[src/rtl/alien_swarm_ctrl.sv]
// Alien formation controller: alive/armed state, shared-origin march, edge descent, hits, waves.
// Optional macro ALIEN_SPEEDUP_EN shortens the step period as aliens are destroyed.
module alien_swarm_ctrl #(
    parameter int unsigned NUM_ROWS      = 4,
    parameter int unsigned NUM_COLUMNS   = 8,
    parameter int unsigned SCALING       = 2,
    parameter int unsigned ALIEN_W       = 11,
    parameter int unsigned ALIEN_H       = 8,
    parameter int unsigned SPACING_X     = 40,
    parameter int unsigned SPACING_Y     = 40,
    parameter int unsigned INITIAL_X     = 50,
    parameter int unsigned INITIAL_Y     = 50,
    parameter int unsigned MAX_X         = 640,
    parameter int unsigned FLOOR_Y       = 400,
    parameter int unsigned STEP_X        = 4,
    parameter int unsigned STEP_Y        = 16,
    parameter int unsigned BASE_PERIOD   = 48,
    parameter int unsigned MIN_PERIOD    = 2,
    parameter int unsigned LEVEL_SPEEDUP = 4,
    localparam int unsigned RW = (NUM_ROWS > 1) ? $clog2(NUM_ROWS) : 1,
    localparam int unsigned CW = (NUM_COLUMNS > 1) ? $clog2(NUM_COLUMNS) : 1,
    localparam int unsigned NW = $clog2(NUM_ROWS * NUM_COLUMNS + 1)
) (
    input  logic                            clk,
    input  logic                            rst,
    input  logic                            frame_tick,
    input  logic                            start_level,
    input  logic [15:0]                     scan_x,
    input  logic [15:0]                     scan_y,
    input  logic                            hit_valid,
    input  logic [RW-1:0]                   hit_row,
    input  logic [CW-1:0]                   hit_col,
    output logic                            hit_ack,
    output logic [NUM_ROWS*NUM_COLUMNS-1:0] alive_matrix,
    output logic [NUM_ROWS*NUM_COLUMNS-1:0] armed_matrix,
    output logic [15:0]                     origin_x,
    output logic [15:0]                     origin_y,
    output logic                            direction,
    output logic [NW-1:0]                   alive_count,
    output logic [3:0]                      level,
    output logic                            wave_cleared,
    output logic                            invaded,
    output logic                            alien_pixel
);

    localparam int unsigned NumCells = NUM_ROWS * NUM_COLUMNS;
    localparam int unsigned IW       = (NumCells > 1) ? $clog2(NumCells) : 1;
    localparam int unsigned SpriteW  = ALIEN_W * SCALING;
    localparam int unsigned SpriteH  = ALIEN_H * SCALING;

    typedef enum logic [1:0] {StIdle, StMarch, StCleared, StInvaded} state_e;

    state_e              state_q, state_d;
    logic [NumCells-1:0] alive_q, alive_d;
    logic [15:0]         origin_x_q, origin_x_d;
    logic [15:0]         origin_y_q, origin_y_d;
    logic                dir_q, dir_d;
    logic [NW-1:0]       count_q, count_d;
    logic [3:0]          level_q, level_d;
    logic [15:0]         step_cnt_q, step_cnt_d;
    logic                hit_ack_q, hit_ack_d;

    logic [NUM_COLUMNS-1:0] col_live;
    logic [NUM_ROWS-1:0]    row_live;
    int                     lc, rc, lr;
    logic                   right_exit, left_exit, at_edge, floor_reached;
    logic [31:0]            lvl_red, lvl_raw, lvl_p;
    logic [15:0]            period;
    logic                   step_fire;
    logic                   hit_in_range, hit_live;
    int unsigned            hit_cell;
    logic [IW-1:0]          hit_idx;

    // Extreme live columns/row, taken from the pre-hit matrix.
    always_comb begin
        col_live = '0;
        row_live = '0;
        for (int r = 0; r < NUM_ROWS; r++) begin
            for (int c = 0; c < NUM_COLUMNS; c++) begin
                if (alive_q[r*NUM_COLUMNS+c]) begin
                    col_live[c] = 1'b1;
                    row_live[r] = 1'b1;
                end
            end
        end
        lc = 0;
        rc = 0;
        lr = 0;
        for (int c = 0; c < NUM_COLUMNS; c++) begin
            if (col_live[NUM_COLUMNS-1-c]) lc = NUM_COLUMNS - 1 - c;
            if (col_live[c]) rc = c;
        end
        for (int r = 0; r < NUM_ROWS; r++) begin
            if (row_live[r]) lr = r;
        end
    end

    always_comb begin
        right_exit = (int'(origin_x_q) + rc * int'(SPACING_X) + int'(SpriteW) + int'(STEP_X))
                     > int'(MAX_X);
        left_exit  = (int'(origin_x_q) + lc * int'(SPACING_X)) < int'(STEP_X);
        at_edge    = dir_q ? right_exit : left_exit;
        floor_reached = (int'(origin_y_q) + int'(STEP_Y) + lr * int'(SPACING_Y) + int'(SpriteH))
                        >= int'(FLOOR_Y);
    end

    always_comb begin
        lvl_red = 32'(level_q) * LEVEL_SPEEDUP;
        lvl_raw = (BASE_PERIOD > lvl_red) ? BASE_PERIOD - lvl_red : 32'd0;
        lvl_p   = (lvl_raw > MIN_PERIOD) ? lvl_raw : MIN_PERIOD;
`ifdef ALIEN_SPEEDUP_EN
        begin
            logic [31:0] killed, sp_raw;
            killed = NumCells - 32'(count_q);
            sp_raw = (lvl_p > (killed >> 2)) ? lvl_p - (killed >> 2) : 32'd0;
            period = 16'((sp_raw > MIN_PERIOD) ? sp_raw : MIN_PERIOD);
        end
`else
        period = 16'(lvl_p);
`endif
        // Compare with >= so a period shrinking under the counter still fires.
        step_fire = (32'(step_cnt_q) + 32'd1) >= 32'(period);
    end

    always_comb begin
        hit_in_range = (32'(hit_row) < NUM_ROWS) && (32'(hit_col) < NUM_COLUMNS);
        hit_cell     = 32'(hit_row) * NUM_COLUMNS + 32'(hit_col);
        hit_idx      = IW'(hit_cell);
        hit_live     = hit_valid && (state_q != StIdle) && hit_in_range && alive_q[hit_idx];
    end

    always_comb begin
        state_d    = state_q;
        alive_d    = alive_q;
        origin_x_d = origin_x_q;
        origin_y_d = origin_y_q;
        dir_d      = dir_q;
        count_d    = count_q;
        level_d    = level_q;
        step_cnt_d = step_cnt_q;
        hit_ack_d  = 1'b0;

        if (hit_live) begin
            alive_d[hit_idx] = 1'b0;
            count_d          = count_q - NW'(1);
            hit_ack_d        = 1'b1;
        end

        unique case (state_q)
            StIdle, StCleared: begin
                if (start_level) begin
                    state_d    = StMarch;
                    alive_d    = '1;
                    count_d    = NW'(NumCells);
                    origin_x_d = 16'(INITIAL_X);
                    origin_y_d = 16'(INITIAL_Y);
                    dir_d      = 1'b1;
                    step_cnt_d = '0;
                    if (state_q == StCleared && level_q != 4'd15) level_d = level_q + 4'd1;
                end
            end
            StMarch: begin
                if (hit_live && count_q == NW'(1)) begin
                    state_d = StCleared;
                end else if (frame_tick) begin
                    if (step_fire) begin
                        step_cnt_d = '0;
                        if (at_edge) begin
                            origin_y_d = origin_y_q + 16'(STEP_Y);
                            dir_d      = ~dir_q;
                            if (floor_reached) state_d = StInvaded;
                        end else begin
                            origin_x_d = dir_q ? origin_x_q + 16'(STEP_X)
                                               : origin_x_q - 16'(STEP_X);
                        end
                    end else begin
                        step_cnt_d = step_cnt_q + 16'd1;
                    end
                end
            end
            StInvaded: ;
            default: state_d = StIdle;
        endcase
    end

    always_ff @(posedge clk or posedge rst) begin
        if (rst) begin
            state_q    <= StIdle;
            alive_q    <= '0;
            origin_x_q <= 16'(INITIAL_X);
            origin_y_q <= 16'(INITIAL_Y);
            dir_q      <= 1'b1;
            count_q    <= '0;
            level_q    <= '0;
            step_cnt_q <= '0;
            hit_ack_q  <= 1'b0;
        end else begin
            state_q    <= state_d;
            alive_q    <= alive_d;
            origin_x_q <= origin_x_d;
            origin_y_q <= origin_y_d;
            dir_q      <= dir_d;
            count_q    <= count_d;
            level_q    <= level_d;
            step_cnt_q <= step_cnt_d;
            hit_ack_q  <= hit_ack_d;
        end
    end

    // An alien is armed when nothing alive sits below it in its column.
    always_comb begin
        armed_matrix = '0;
        for (int c = 0; c < NUM_COLUMNS; c++) begin
            logic below;
            below = 1'b0;
            for (int r = NUM_ROWS - 1; r >= 0; r--) begin
                armed_matrix[r*NUM_COLUMNS+c] = alive_q[r*NUM_COLUMNS+c] && !below;
                below = below | alive_q[r*NUM_COLUMNS+c];
            end
        end
    end

    always_comb begin
        alien_pixel = 1'b0;
        for (int r = 0; r < NUM_ROWS; r++) begin
            for (int c = 0; c < NUM_COLUMNS; c++) begin
                int dx, dy;
                dx = int'(scan_x) - int'(origin_x_q) - c * int'(SPACING_X);
                dy = int'(scan_y) - int'(origin_y_q) - r * int'(SPACING_Y);
                if (alive_q[r*NUM_COLUMNS+c] && dx >= 0 && dx < int'(SpriteW) &&
                    dy >= 0 && dy < int'(SpriteH)) begin
                    alien_pixel = 1'b1;
                end
            end
        end
    end

    assign hit_ack      = hit_ack_q;
    assign alive_matrix = alive_q;
    assign origin_x     = origin_x_q;
    assign origin_y     = origin_y_q;
    assign direction    = dir_q;
    assign alive_count  = count_q;
    assign level        = level_q;
    assign wave_cleared = (state_q == StCleared);
    assign invaded      = (state_q == StInvaded);

endmodule
[config.mk]
export PLATFORM = ihp-sg13g2
export DESIGN_NAME = alien_swarm_ctrl
export DESIGN_NICKNAME = d
export VERILOG_FILES = /design/src/rtl/alien_swarm_ctrl.sv
export SDC_FILE = /design/constraint.sdc
export NUM_CORES = 1
export LEC_CHECK = 0
export BUFFER_PORTS_ARGS = -buffer_cell sg13g2_buf_2
export CAP_MARGIN = 40
export CORE_MARGIN = 30
export CORE_UTILIZATION = 55
export CTS_CLUSTER_DIAMETER = 60
export DETAILED_ROUTE_END_ITERATION = 6
export PLACE_DENSITY_LB_ADDON = 0.25
export SETUP_SLACK_MARGIN = 0.3
export SLEW_MARGIN = 20
export SYNTH_ARGS = -nofsm -noshare
export SYNTH_HDL_FRONTEND = slang
export SYNTH_SLANG_ARGS = --single-unit
[constraint.sdc]
create_clock -name clk -period 8.75 [get_ports clk]
set_input_delay 2.625 -clock clk [delete_from_list [all_inputs] [get_ports clk]]
set_output_delay 2.625 -clock clk [all_outputs]
set_load 0.1 [all_outputs]
=== Yosys cells after proc, flatten, opt, wreduce, memory -nomap -nowiden ===
Cells that the tools add are included.

* Bits in registers: 94
* Input port bits: 42
* Output and inout port bits: 111
* Logic and storage cells: 446

* $add $sub $neg: 28
* $mul: 3
* $lt $le $gt $ge: 32
* Equal/unequal tests: 15
* Muxes and demuxes: 150
* Bitwise logic cells: 19
* Reductions and logical operators: 190

{| class="wikitable"
|+ Operators with widths
! cell !! count
|-
| 2-to-1 mux 32 bit || 19
|-
| >= comparator 32 x 1 -> 1 bit, second input constant || 8
|-
| less-than comparator 32 x 6 -> 1 bit, second input constant || 8
|-
| 2-to-1 mux 16 bit || 15
|-
| logical AND 1 bit || 157
|-
| 2-to-1 mux 1 bit || 99
|-
| multiplier 32 x 4 -> 29 bit, second input constant || 3
|-
| one-hot mux 16 bit (2 select lines) || 3
|-
| subtractor 17 x 8 -> 18 bit, second input constant || 4
|-
| adder 17 x 32 -> 32 bit || 2
|-
| adder 32 x 6 -> 32 bit, second input constant || 2
|-
| subtractor 17 x 9 -> 18 bit, second input constant || 3
|-
| >= comparator 18 x 1 -> 1 bit, second input constant || 2
|-
| less-than comparator 18 x 6 -> 1 bit, second input constant || 2
|-
| subtractor 17 x 7 -> 18 bit, second input constant || 2
|-
| >= comparator 17 x 1 -> 1 bit, second input constant || 2
|-
| less-than comparator 17 x 6 -> 1 bit, second input constant || 2
|-
| subtractor 16 x 16 -> 17 bit || 2
|-
| adder 18 x 32 -> 32 bit || 1
|-
| adder 32 x 4 -> 32 bit, second input constant || 1
|-
| bitwise AND 32 bit || 1
|-
| >= comparator 32 x 10 -> 1 bit, second input constant || 1
|-
| greater-than comparator 32 x 11 -> 1 bit, second input constant || 1
|-
| greater-than comparator 32 x 2 -> 1 bit, second input constant || 1
|-
| 39 further kinds || 96
|}

=== Longest topological paths before layout ===
Gate-level depths: netlist of run 1.

* Depth in word-level cells: 38
* Mapped depth: 18
* Mapped depth without buffers: 13

=== Worst setup path after synthesis of run 1 ===
No wires, ideal clock.

* Kind: input port to output port
* Start: input port scan_y[3]
* End: output port alien_pixel
* Data arrival time: 5.165 ns
* Data required time: 6.125 ns
* Path slack: 0.960 ns
* Stages on the path: 13
* Buffers on the path: 0
* Path through: nor4_1 a221oi_1 nor3_1 o21ai_1 a221oi_1 or3_1 a21o_1 a22oi_1 a221oi_1 or2_1 xnor2_1 nand3_1 a221oi_1

* Longest elaborated chain between the ends: 36
* Elaborated cells on any way between the ends: 108
* Those cells by class: 4 x add/sub; 8 x order compare; 32 x mux; 64 x reduce/logical

{| class="wikitable"
|+ Ends and longest elaborated chain
! what !! line !! source
|-
| from (decl) || 29 || <nowiki>input logic [15:0] scan_y,</nowiki>
|-
| subtractor 16 x 16 -> 17 bit (*) || 229 || <nowiki>dy = int'(scan_y) - int'(origin_y_q) - r * int'(SPACING_Y);</nowiki>
|-
| parallel branches: the longest is 34 deep, another holds >= comparator 32 x 1 -> 1 bit || - ||
|-
| 2-to-1 mux 1 bit (*) || 230 || <nowiki>if (alive_q[r*NUM_COLUMNS+c] && dx >= 0 && dx < int'(SpriteW) &&</nowiki>
|-
| to (decl) || 43 || <nowiki>output logic alien_pixel</nowiki>
|}

Mark *: on every way between the ends.

=== Worst setup path in the final report of run 1 ===
Ends and elaborated chain as after synthesis.

==> impl_metrics.py, run 1 <==
metrics = {
    "timing": {
        "slew_headroom_pct": 82.0,
        "setup_violations": 0,
        "fin_setup_tns_ns": 0,
        "skew_ns": 0.00628,
        "drv_slew": 0,
        "period_minus_slack_ns": 7.64,
        "finalHoldViolations": 0,
        "worst_pin_slew_ns": 0.451,
        "drv_fanout": 1,
        "max_freq_ghz": 0.131,
        "fin_crit_sh_pct": 87.3,
        "setup_ws_ns": 1.11,
        "rsz0062_at_grt": "false",
        "fin_hold_ws_ns": 0.308,
    },
    "global_route": {
        "overflow": 0,
        "antenna_found_initial": 0,
        "grt_pass1_vias": 8365,
        "track_usage_pct": 10.2,
        "grt_max_degree": 17,
        "grt_pass1_wl_um": 58300,
    },
    "floorplanning": {
        "core_um2": 25700,
        "core.rowCount": 42,
        "die_h_um": 222,
        "initial_core_util_pct": 56.4,
        "dieWidth_um": 222,
        "dieArea_um2": 49400,
        "num_io_pins": 153,
        "tap_cells": 0,
    },
    "min_path": {
        "hold_path.class": "reg -> reg",
        "worstHoldPathCells": 2,
        "holdPathEnd": "step_cnt_q[5]",
        "hp-start": "step_cnt_q[5]",
    },
    "clocking": {
        "cts.repair.resized": 0,
        "clockBufferDepth": 2,
        "root_buffer": "buf_8",
        "cts.reportedPaths.clkPinSlew_ns": 0.03,
        "post-cts-setup-buffers": 0,
        "cts_tree": "done",
        "clock_latency_ns": 0.30,
        "cts_made_buffers": 17,
        "clock-sinks": 79,
        "postCtsHoldBufs": 0,
        "htree_levels": 4,
    },
    "synthesis": {
        "ys_ff_latch": 79,
        "yosys.area.top_type": "dfrbpq_1",
        "yosys-mux-area-fraction_pct": 3.98,
        "ys_top_cells_by_count": "o21ai_1, nand2_1, nor2_1",
        "netlist_area_um2": 14500,
        "syn_inst": 1179,
        "yosys_warnings": 1,
        "ys.flop_type": "dfrbpq_1",
        "synth-simple-area-share_pct": 32.9,
        "synth-xor-area-share_pct": 5.41,
        "synth_compound_area_share_pct": 20.8,
        "synth.avg_cell_area_um2": 12.3,
        "synth.most_common_cell": "o21ai_1",
        "ys_types": 35,
        "synth_top_area_share_pct": 26.7,
        "seq_area_frac_synth_pct": 26.7,
        "yosys-top-cells-area": "dfrbpq_1, o21ai_1, nand2_1, nor2_1, a21oi_1",
        "synth_comb_area_leader": "simple AND/OR/NAND/NOR gates",
    },
    "critical_path": {
        "crit_fanout": 4,
        "setup.worst_path.class": "in -> out",
        "cp.arrival_ns": 5.02,
        "reg2reg_to": "origin_x[15]",
        "regToRegStartpoint": "alive_matrix[22]",
        "r2r_setup_slack_ns": 5.35,
        "start_kind": "input pin",
        "crit_path_end_kind": "output pin",
        "crit_required_ns": 6.12,
        "reg2regPathDepth": 16,
    },
    "final_layout": {
        "multi_input_area_um2": 9130,
        "instances_no_fill": 1304,
        "drive_above_1_share_pct": 13.3,
        "seqCellArea_um2": 3870,
        "fillers": 1446,
        "nets": 1347,
        "antenna-diode-count": 0,
        "area_delta_synth_final_pct": 10.9,
    },
    "placed_design": {
        "routabilityCongestion": 0.544,
        "placedCellCount": 1286,
        "dp_hpwl_um": 30500,
        "place_ws_ns": 1.10,
        "io_buffers": 146,
    },
    "routing": {
        "ant_nets": 0,
        "drt-initial-drc-count": 707,
        "first_pass_iters": 4,
        "drt-metal2-wl_um": 19400,
        "wl_per_cell_um": 29.6,
        "route.vias.total": 8856,
        "drt_wl_total_um": 38700,
        "vias_per_cell": 6.79,
        "route.metal4.wl_um": 2520,
        "dr_wl_metal3_um": 16700,
        "drc": 0,
    },
    "run_status": {
        "outcome": "finished with violations",
        "violations": "fanout limit",
    },
    "power": {
        "irDropWorstVdd_mv": 3.75,
        "p_per_area_nw_per_um2": 92.0,
        "leakagePower_nw": 677,
    },
    "flow_run": {
        "cap_viol_max_count": 0,
    },
}
[worst max-delay path, cell delays in order]
cell	delay (ns)
buf_2	0.08
nor4_1	0.40
a221oi_1	0.17
nor3_1	0.13
o21ai_1	0.13
a221oi_1	0.23
or3_1	0.14
a21o_1	0.13
o21ai_1	0.10
xnor2_1	0.10
nand4_1	0.13
o21ai_1	0.14
nand4_1	0.14
a221oi_1	0.12
buf_2	0.26
[kinds of logic after synthesis]
group	Yosys count
and+or+nand+nor	532
AOI/OAI and AO/OA	299
buffers and inverters	191
DFF	79
xor gates and xnor gates	54
muxes	23
other	1
[report_power, final]
group | switching [mW] | internal [mW]
Clock | 0.125 | 0.274
Combinational | 0.364 | 0.121
Sequential | 0.0519 | 0.542
[layout make-up]
cell class                      instances  share of cell area [%]
Tie cell                                4                   0.181
Sequential cell                        79                    24.1
Multi-Input combinational cell        908                    56.8
Timing Repair Buffer                  231                    12.1
Clock buffer                           17                    4.66
Clock inverter                          1                  0.0339
Inverter                               64                    2.17
[worst max-delay path by stage]
stage | startpoint | to | slack (ns) | depth (start not counted)
3_3_place_gp | scan_y[3] | alien_pixel | 1.12 | 15
2_1_floorplan | scan_y[3] | alien_pixel | 0.96 | 13
6_report | scan_y[3] | alien_pixel | 1.11 | 15
4_1_cts | scan_y[3] | alien_pixel | 1.09 | 15
3_5_place_dp | scan_y[3] | alien_pixel | 1.10 | 15
5_1_grt | scan_y[3] | alien_pixel | 0.82 | 15
[registers in the layout, summed over array words and instances, names as in the netlist]
register and cells:
alive_count 6, alive_matrix 32, direction 1, hit_ack 1, level 4, origin_x 15, origin_y 12, state_q 2
step_cnt_q 6
[metal layers]
metal	vias up	track usage (%)	part of all wire [%]
Metal3	398	15.5	43
Metal2	4053	25.9	50
Metal1	4390	-	-
Metal4	15	0.490	6.5
Metal5	-	0.0142	0.23
[layout by cell type, fill, tap and decap left out, types with 37 or more instances in the layout]
master	instances
nor3_1	49
nand2_1	127
o21ai_1	141
a21oi_1	72
nand2b_1	41
buf_1	85
nor4_1	37
dfrbpq_1	79
nor2_1	96
buf_2	146
inv_1	65
xnor2_1	40
[per-stage QoR]
stage,instance area [µm²],util [%],power (mW)
detailed placement,15300,59.7,1.08
CTS,16100,62.6,1.48
global route,16100,62.6,1.53
global placement,15300,59.7,1.08
finish,16100,62.6,1.48
floorplan,14500,-,0.980
Power figures use the tool's default switching activity.
==> inputs of run 2 (changes only) <==
==> constraint.sdc (replaced) <==
create_clock -name clk -period 8.75 [get_ports clk]
set_input_delay 0.875 -clock clk [delete_from_list [all_inputs] [get_ports clk]]
set_output_delay 0.875 -clock clk [all_outputs]
set_load 0.1 [all_outputs]
==> impl_metrics.py, run 2 (synthesized netlist as in run 1, its figures left out) <==
metrics = {
    "run_status": {
        "outcome": "finished with violations",
        "violations": "fanout limit",
    },
    "floorplanning": {
        "num_io_pins": 153,
        "initial_core_util_pct": 56.4,
        "core.rowCount": 42,
        "tap_cells": 0,
        "dieWidth_um": 222,
        "core_um2": 25700,
        "dieArea_um2": 49400,
        "die_h_um": 222,
    },
    "power": {
        "p_int_mw": 0.937,
        "p_sw_mw": 0.544,
        "pwr-share-seq_pct": 40.0,
        "comb_power_share_pct": 33.0,
        "p_per_area_nw_per_um2": 92.1,
        "clkPwrFrac_pct": 27.0,
        "irDropWorstVdd_mv": 1.90,
        "p_sw_share_pct": 36.7,
        "leakagePower_nw": 674,
    },
    "global_route": {
        "grt_max_degree": 17,
        "grt_pass1_wl_um": 57800,
        "antenna_found_initial": 0,
        "grt_pass1_vias": 8421,
        "track_usage_pct": 10.1,
        "overflow": 0,
    },
    "final_layout": {
        "seqCellArea_um2": 3870,
        "final_util_pct": 62.7,
        "area_delta_synth_final_pct": 11.0,
        "drive_above_1_share_pct": 13.3,
        "antenna-diode-count": 0,
        "final_cell_mix": "buf_2, o21ai_1, nand2_1, nor2_1, buf_1",
        "nets": 1349,
        "multi_input_area_um2": 9130,
        "fillers": 1442,
        "largest_reg_flops": 32,
        "final_common_cell": "buf_2",
    },
    "routing": {
        "wl_per_cell_um": 29.6,
        "route.vias.total": 8875,
        "drc": 0,
        "drt-initial-drc-count": 666,
        "vias_per_cell": 6.80,
        "first_pass_iters": 4,
        "ant_nets": 0,
        "drt_wl_total_um": 38700,
    },
    "timing": {
        "slew_headroom_pct": 80.7,
        "setup_ws_ns": 4.56,
        "setup_violations": 0,
        "drv_slew": 0,
        "skew_ns": 0.00528,
        "rsz0062_at_grt": "false",
        "worst_pin_slew_ns": 0.485,
        "fin_setup_tns_ns": 0,
        "fin_crit_sh_pct": 47.9,
        "max_freq_ghz": 0.239,
        "finalHoldViolations": 0,
        "period_minus_slack_ns": 4.19,
        "drv_fanout": 1,
    },
    "critical_path": {
        "reg2regPathDepth": 15,
        "crit_path_end_kind": "output pin",
        "crit_required_ns": 7.88,
        "r2r_setup_slack_ns": 5.38,
        "crit_fanout": 4,
        "reg2reg_to": "origin_x[15]",
        "start_kind": "input pin",
        "regToRegStartpoint": "alive_matrix[6]",
        "cp.arrival_ns": 3.31,
        "setup.worst_path.class": "in -> out",
        "cp-startpoint": "scan_y[3]",
        "crit_end": "alien_pixel",
    },
    "clocking": {
        "root_buffer": "buf_8",
        "htree_levels": 4,
        "cts_made_buffers": 17,
        "clockBufferDepth": 2,
        "clock-sinks": 79,
        "clock_latency_ns": 0.30,
        "postCtsHoldBufs": 0,
        "post-cts-setup-buffers": 0,
        "cts.repair.resized": 0,
        "cts.reportedPaths.clkPinSlew_ns": 0.03,
        "cts_tree": "done",
    },
    "min_path": {
        "hold_path.class": "reg -> reg",
    },
    "placed_design": {
        "place_ws_ns": 4.57,
        "dp_hpwl_um": 30700,
        "routabilityCongestion": 0.559,
        "io_buffers": 146,
    },
    "flow_run": {
        "cap_viol_max_count": 0,
    },
}
-- run 2: cell types whose count changed in the layout (fill, tap and decap cells not counted) --
cell   change
buf_1      +2
-- run 2: layout make-up --
type                    instances  share of cell area (%)
flip-flops and latches         79                    24.1
clock buffers                  17                    4.66
multi-input cells             908                    56.8
repair buffers                233                    12.2
tie cells                       4                   0.180
inverters                      64                    2.16
clock inverters                 1                  0.0338
-- run 2: worst min path at each step --
stage / slack, ns / cells after the start / end / from
after global placement: 0.29 / 2 / step_cnt_q[5] / step_cnt_q[5]
after detailed placement: 0.30 / 2 / step_cnt_q[5] / step_cnt_q[5]
after floorplan: 0.27 / 2 / step_cnt_q[5] / step_cnt_q[5]
final: 0.30 / 2 / step_cnt_q[5] / step_cnt_q[5]
after CTS: 0.30 / 2 / step_cnt_q[5] / step_cnt_q[5]
after global routing: 0.32 / 2 / step_cnt_q[5] / step_cnt_q[5]
-- run 2: metal layers --
metal | share of wire, % | GRT usage [%] | vias to the layer above | wire length [µm]
Metal1 | - | - | 4389 | -
Metal2 | 50 | 25.5 | 4094 | 19400
Metal3 | 44 | 15.5 | 390 | 16800
Metal4 | 6.2 | 0.490 | 2 | 2390
Metal5 | 0.062 | 0 | - | 24
-- run 2: stage by stage --
stage	total power, mW	cell area (µm²)	cells	hold WS [ns]
floorplan	0.980	14500	1182	0.273
global placement	1.08	15300	1288	0.291
detailed placement	1.08	15300	1288	0.296
CTS	1.49	16100	1306	0.304
global route	1.53	16100	1306	0.321
finish	1.48	16100	1306	0.297
-- run 2: worst max-delay path, stage by stage --
cell and delay, ns:
buf_2 0.08, nor4_1 0.42, a221oi_1 0.17, nor3_1 0.14, o21ai_1 0.13, a221oi_1 0.23
or3_1 0.15, a21o_1 0.13, o21ai_1 0.10, xnor2_1 0.10, nand4_1 0.13, o21ai_1 0.14
nand4_1 0.14, a221oi_1 0.12, buf_2 0.26
-- run 2: power groups by stage --
stage	sequential [mW]	clock [mW]	combinational (mW)
CTS	0.591	0.404	0.490
global placement	0.593	0	0.483
floorplan	0.726	0	0.254
finish	0.592	0.400	0.489
global route	0.597	0.417	0.518
detailed placement	0.594	0	0.488
==> inputs of run 3 (changes only) <==
- clock period: 8.75 -> 4.2 ns (I/O delays scaled with it)
==> impl_metrics.py, run 3 (synthesized netlist as in run 1, its figures left out) <==
metrics = {
    "timing": {
        "worst_pin_slew_ns": 0.463,
        "rsz0062_at_grt": "false",
        "period_minus_slack_ns": 3.28,
        "finalHoldViolations": 0,
        "setup_violations": 0,
        "fin_hold_ws_ns": 0.304,
        "slew_headroom_pct": 81.5,
        "drv_fanout": 1,
        "max_freq_ghz": 0.305,
        "fin_crit_sh_pct": 78.1,
        "skew_ns": 0.00541,
        "fin_setup_tns_ns": 0,
        "drv_slew": 0,
    },
    "clocking": {
        "cts.repair.resized": 0,
        "cts_made_buffers": 17,
        "clock_latency_ns": 0.30,
        "root_buffer": "buf_8",
        "clockBufferDepth": 2,
        "cts_tree": "done",
        "cts.reportedPaths.clkPinSlew_ns": 0.03,
        "postCtsHoldBufs": 0,
        "htree_levels": 4,
        "post-cts-setup-buffers": 0,
        "clock-sinks": 79,
    },
    "floorplanning": {
        "initial_core_util_pct": 56.4,
        "core.rowCount": 42,
        "dieArea_um2": 49400,
        "tap_cells": 0,
        "dieWidth_um": 222,
        "core_um2": 25700,
        "die_h_um": 222,
        "num_io_pins": 153,
    },
    "final_layout": {
        "antenna-diode-count": 0,
        "multi_input_area_um2": 9130,
        "instances_no_fill": 1303,
        "area_delta_synth_final_pct": 10.9,
        "final_common_cell": "buf_2",
        "largest_reg_flops": 32,
        "seqCellArea_um2": 3870,
        "fillers": 1423,
        "drive_above_1_share_pct": 13.4,
        "nets": 1346,
        "final_cell_mix": "buf_2, o21ai_1, nand2_1, nor2_1, buf_1",
    },
    "global_route": {
        "grt_util_metal2_pct": 25.7,
        "grt_use_metal4_pct": 0.392,
        "grt_use_metal3_pct": 15.7,
        "track_usage_pct": 10.2,
        "antenna_found_initial": 0,
        "grt_pass1_wl_um": 57900,
        "grt_max_degree": 17,
        "busiest_layer": "Metal2",
        "grt_pass1_vias": 8418,
        "overflow": 0,
    },
    "flow_run": {
        "cap_viol_max_count": 0,
    },
    "placed_design": {
        "routabilityCongestion": 0.557,
        "dp_hpwl_um": 30400,
        "io_buffers": 146,
        "placedCellCount": 1285,
    },
    "critical_path": {
        "start_kind": "register",
        "cp-startpoint": "origin_x[2]",
        "crit_fanout": 8,
        "cp.arrival_ns": 2.86,
        "setup.worst_path.class": "reg -> out",
        "crit_required_ns": 3.78,
        "crit_path_end_kind": "output pin",
        "regToRegStartpoint": "alive_matrix[14]",
    },
    "routing": {
        "ant_nets": 0,
        "first_pass_iters": 5,
        "dr_wl_metal3_um": 16700,
        "drt-initial-drc-count": 615,
        "drt_wl_total_um": 38700,
        "wl_per_cell_um": 29.7,
        "drt-metal2-wl_um": 19700,
        "drc": 0,
        "vias_per_cell": 6.77,
        "route.vias.total": 8817,
        "route.metal4.wl_um": 2300,
    },
    "run_status": {
        "outcome": "finished with violations",
        "violations": "fanout limit",
    },
    "power": {
        "p_per_area_nw_per_um2": 193,
        "leakagePower_nw": 679,
        "irDropWorstVdd_mv": 5.04,
    },
    "min_path": {
        "hp-start": "step_cnt_q[5]",
        "hold_path.class": "reg -> reg",
    },
}
-- run 3: cell count changes in the layout (fill, tap and decap cells not counted), sizes merged --
cell  previous run  this run
buf            250       247
-- run 3: final cells by class --
type / instances / area share [%]
Clock buffer: 17 / 4.66
Tie cell: 4 / 0.181
Clock inverter: 1 / 0.0339
Timing Repair Buffer: 230 / 12.0
Sequential cell: 79 / 24.1
Multi-Input combinational cell: 908 / 56.8
Inverter: 64 / 2.17
-- run 3: layer usage --
layer	part of all wire (%)	vias up
Metal1	-	4385
Metal5	0.24	-
Metal3	43	367
Metal2	51	4057
Metal4	5.9	8
-- run 3: path summary, 6_finish.rpt --
kind	to	slack, ns	cells after the start
min in group asynchronous	step_cnt_q[3]	0.50	2
min reg2reg	step_cnt_q[5]	0.30	2
max reg2reg	origin_y[14]	0.92	15
max in group asynchronous	alive_matrix[6]	2.66	6
min	step_cnt_q[5]	0.30	2
max	alien_pixel	0.92	13
-- run 3: worst max-delay path, cell delays in order (launching register included) --
cell and delay [ns]:
dfrbpq_1 0.23, nand2b_1 0.13, a221oi_1 0.21, nor3_1 0.08, o21ai_1 0.25, xnor2_1 0.30
nor4_1 0.20, a21oi_1 0.06, nor4_1 0.34, a221oi_1 0.16, a22oi_1 0.12, a21oi_1 0.08
a221oi_1 0.15, buf_2 0.25
-- run 3: report_power, final --
group	switching, mW	internal [mW]
clock	0.272	0.571
sequential	0.101	1.13
combinational	0.770	0.253
total	1.14	1.95
-- run 3: stage by stage --
stage / power (mW) / setup slack (ns) / utilization (%) / instance area [µm²]
after global routing: 3.20 / 0.609 / 62.6 / 16100
after detailed placement: 2.26 / 0.980 / 59.6 / 15300
after floorplan: 2.04 / 0.543 / - / 14500
after global placement: 2.24 / 0.994 / 59.6 / 15300
after CTS: 3.10 / 0.869 / 62.6 / 16100
final: 3.10 / 0.918 / 62.6 / 16100
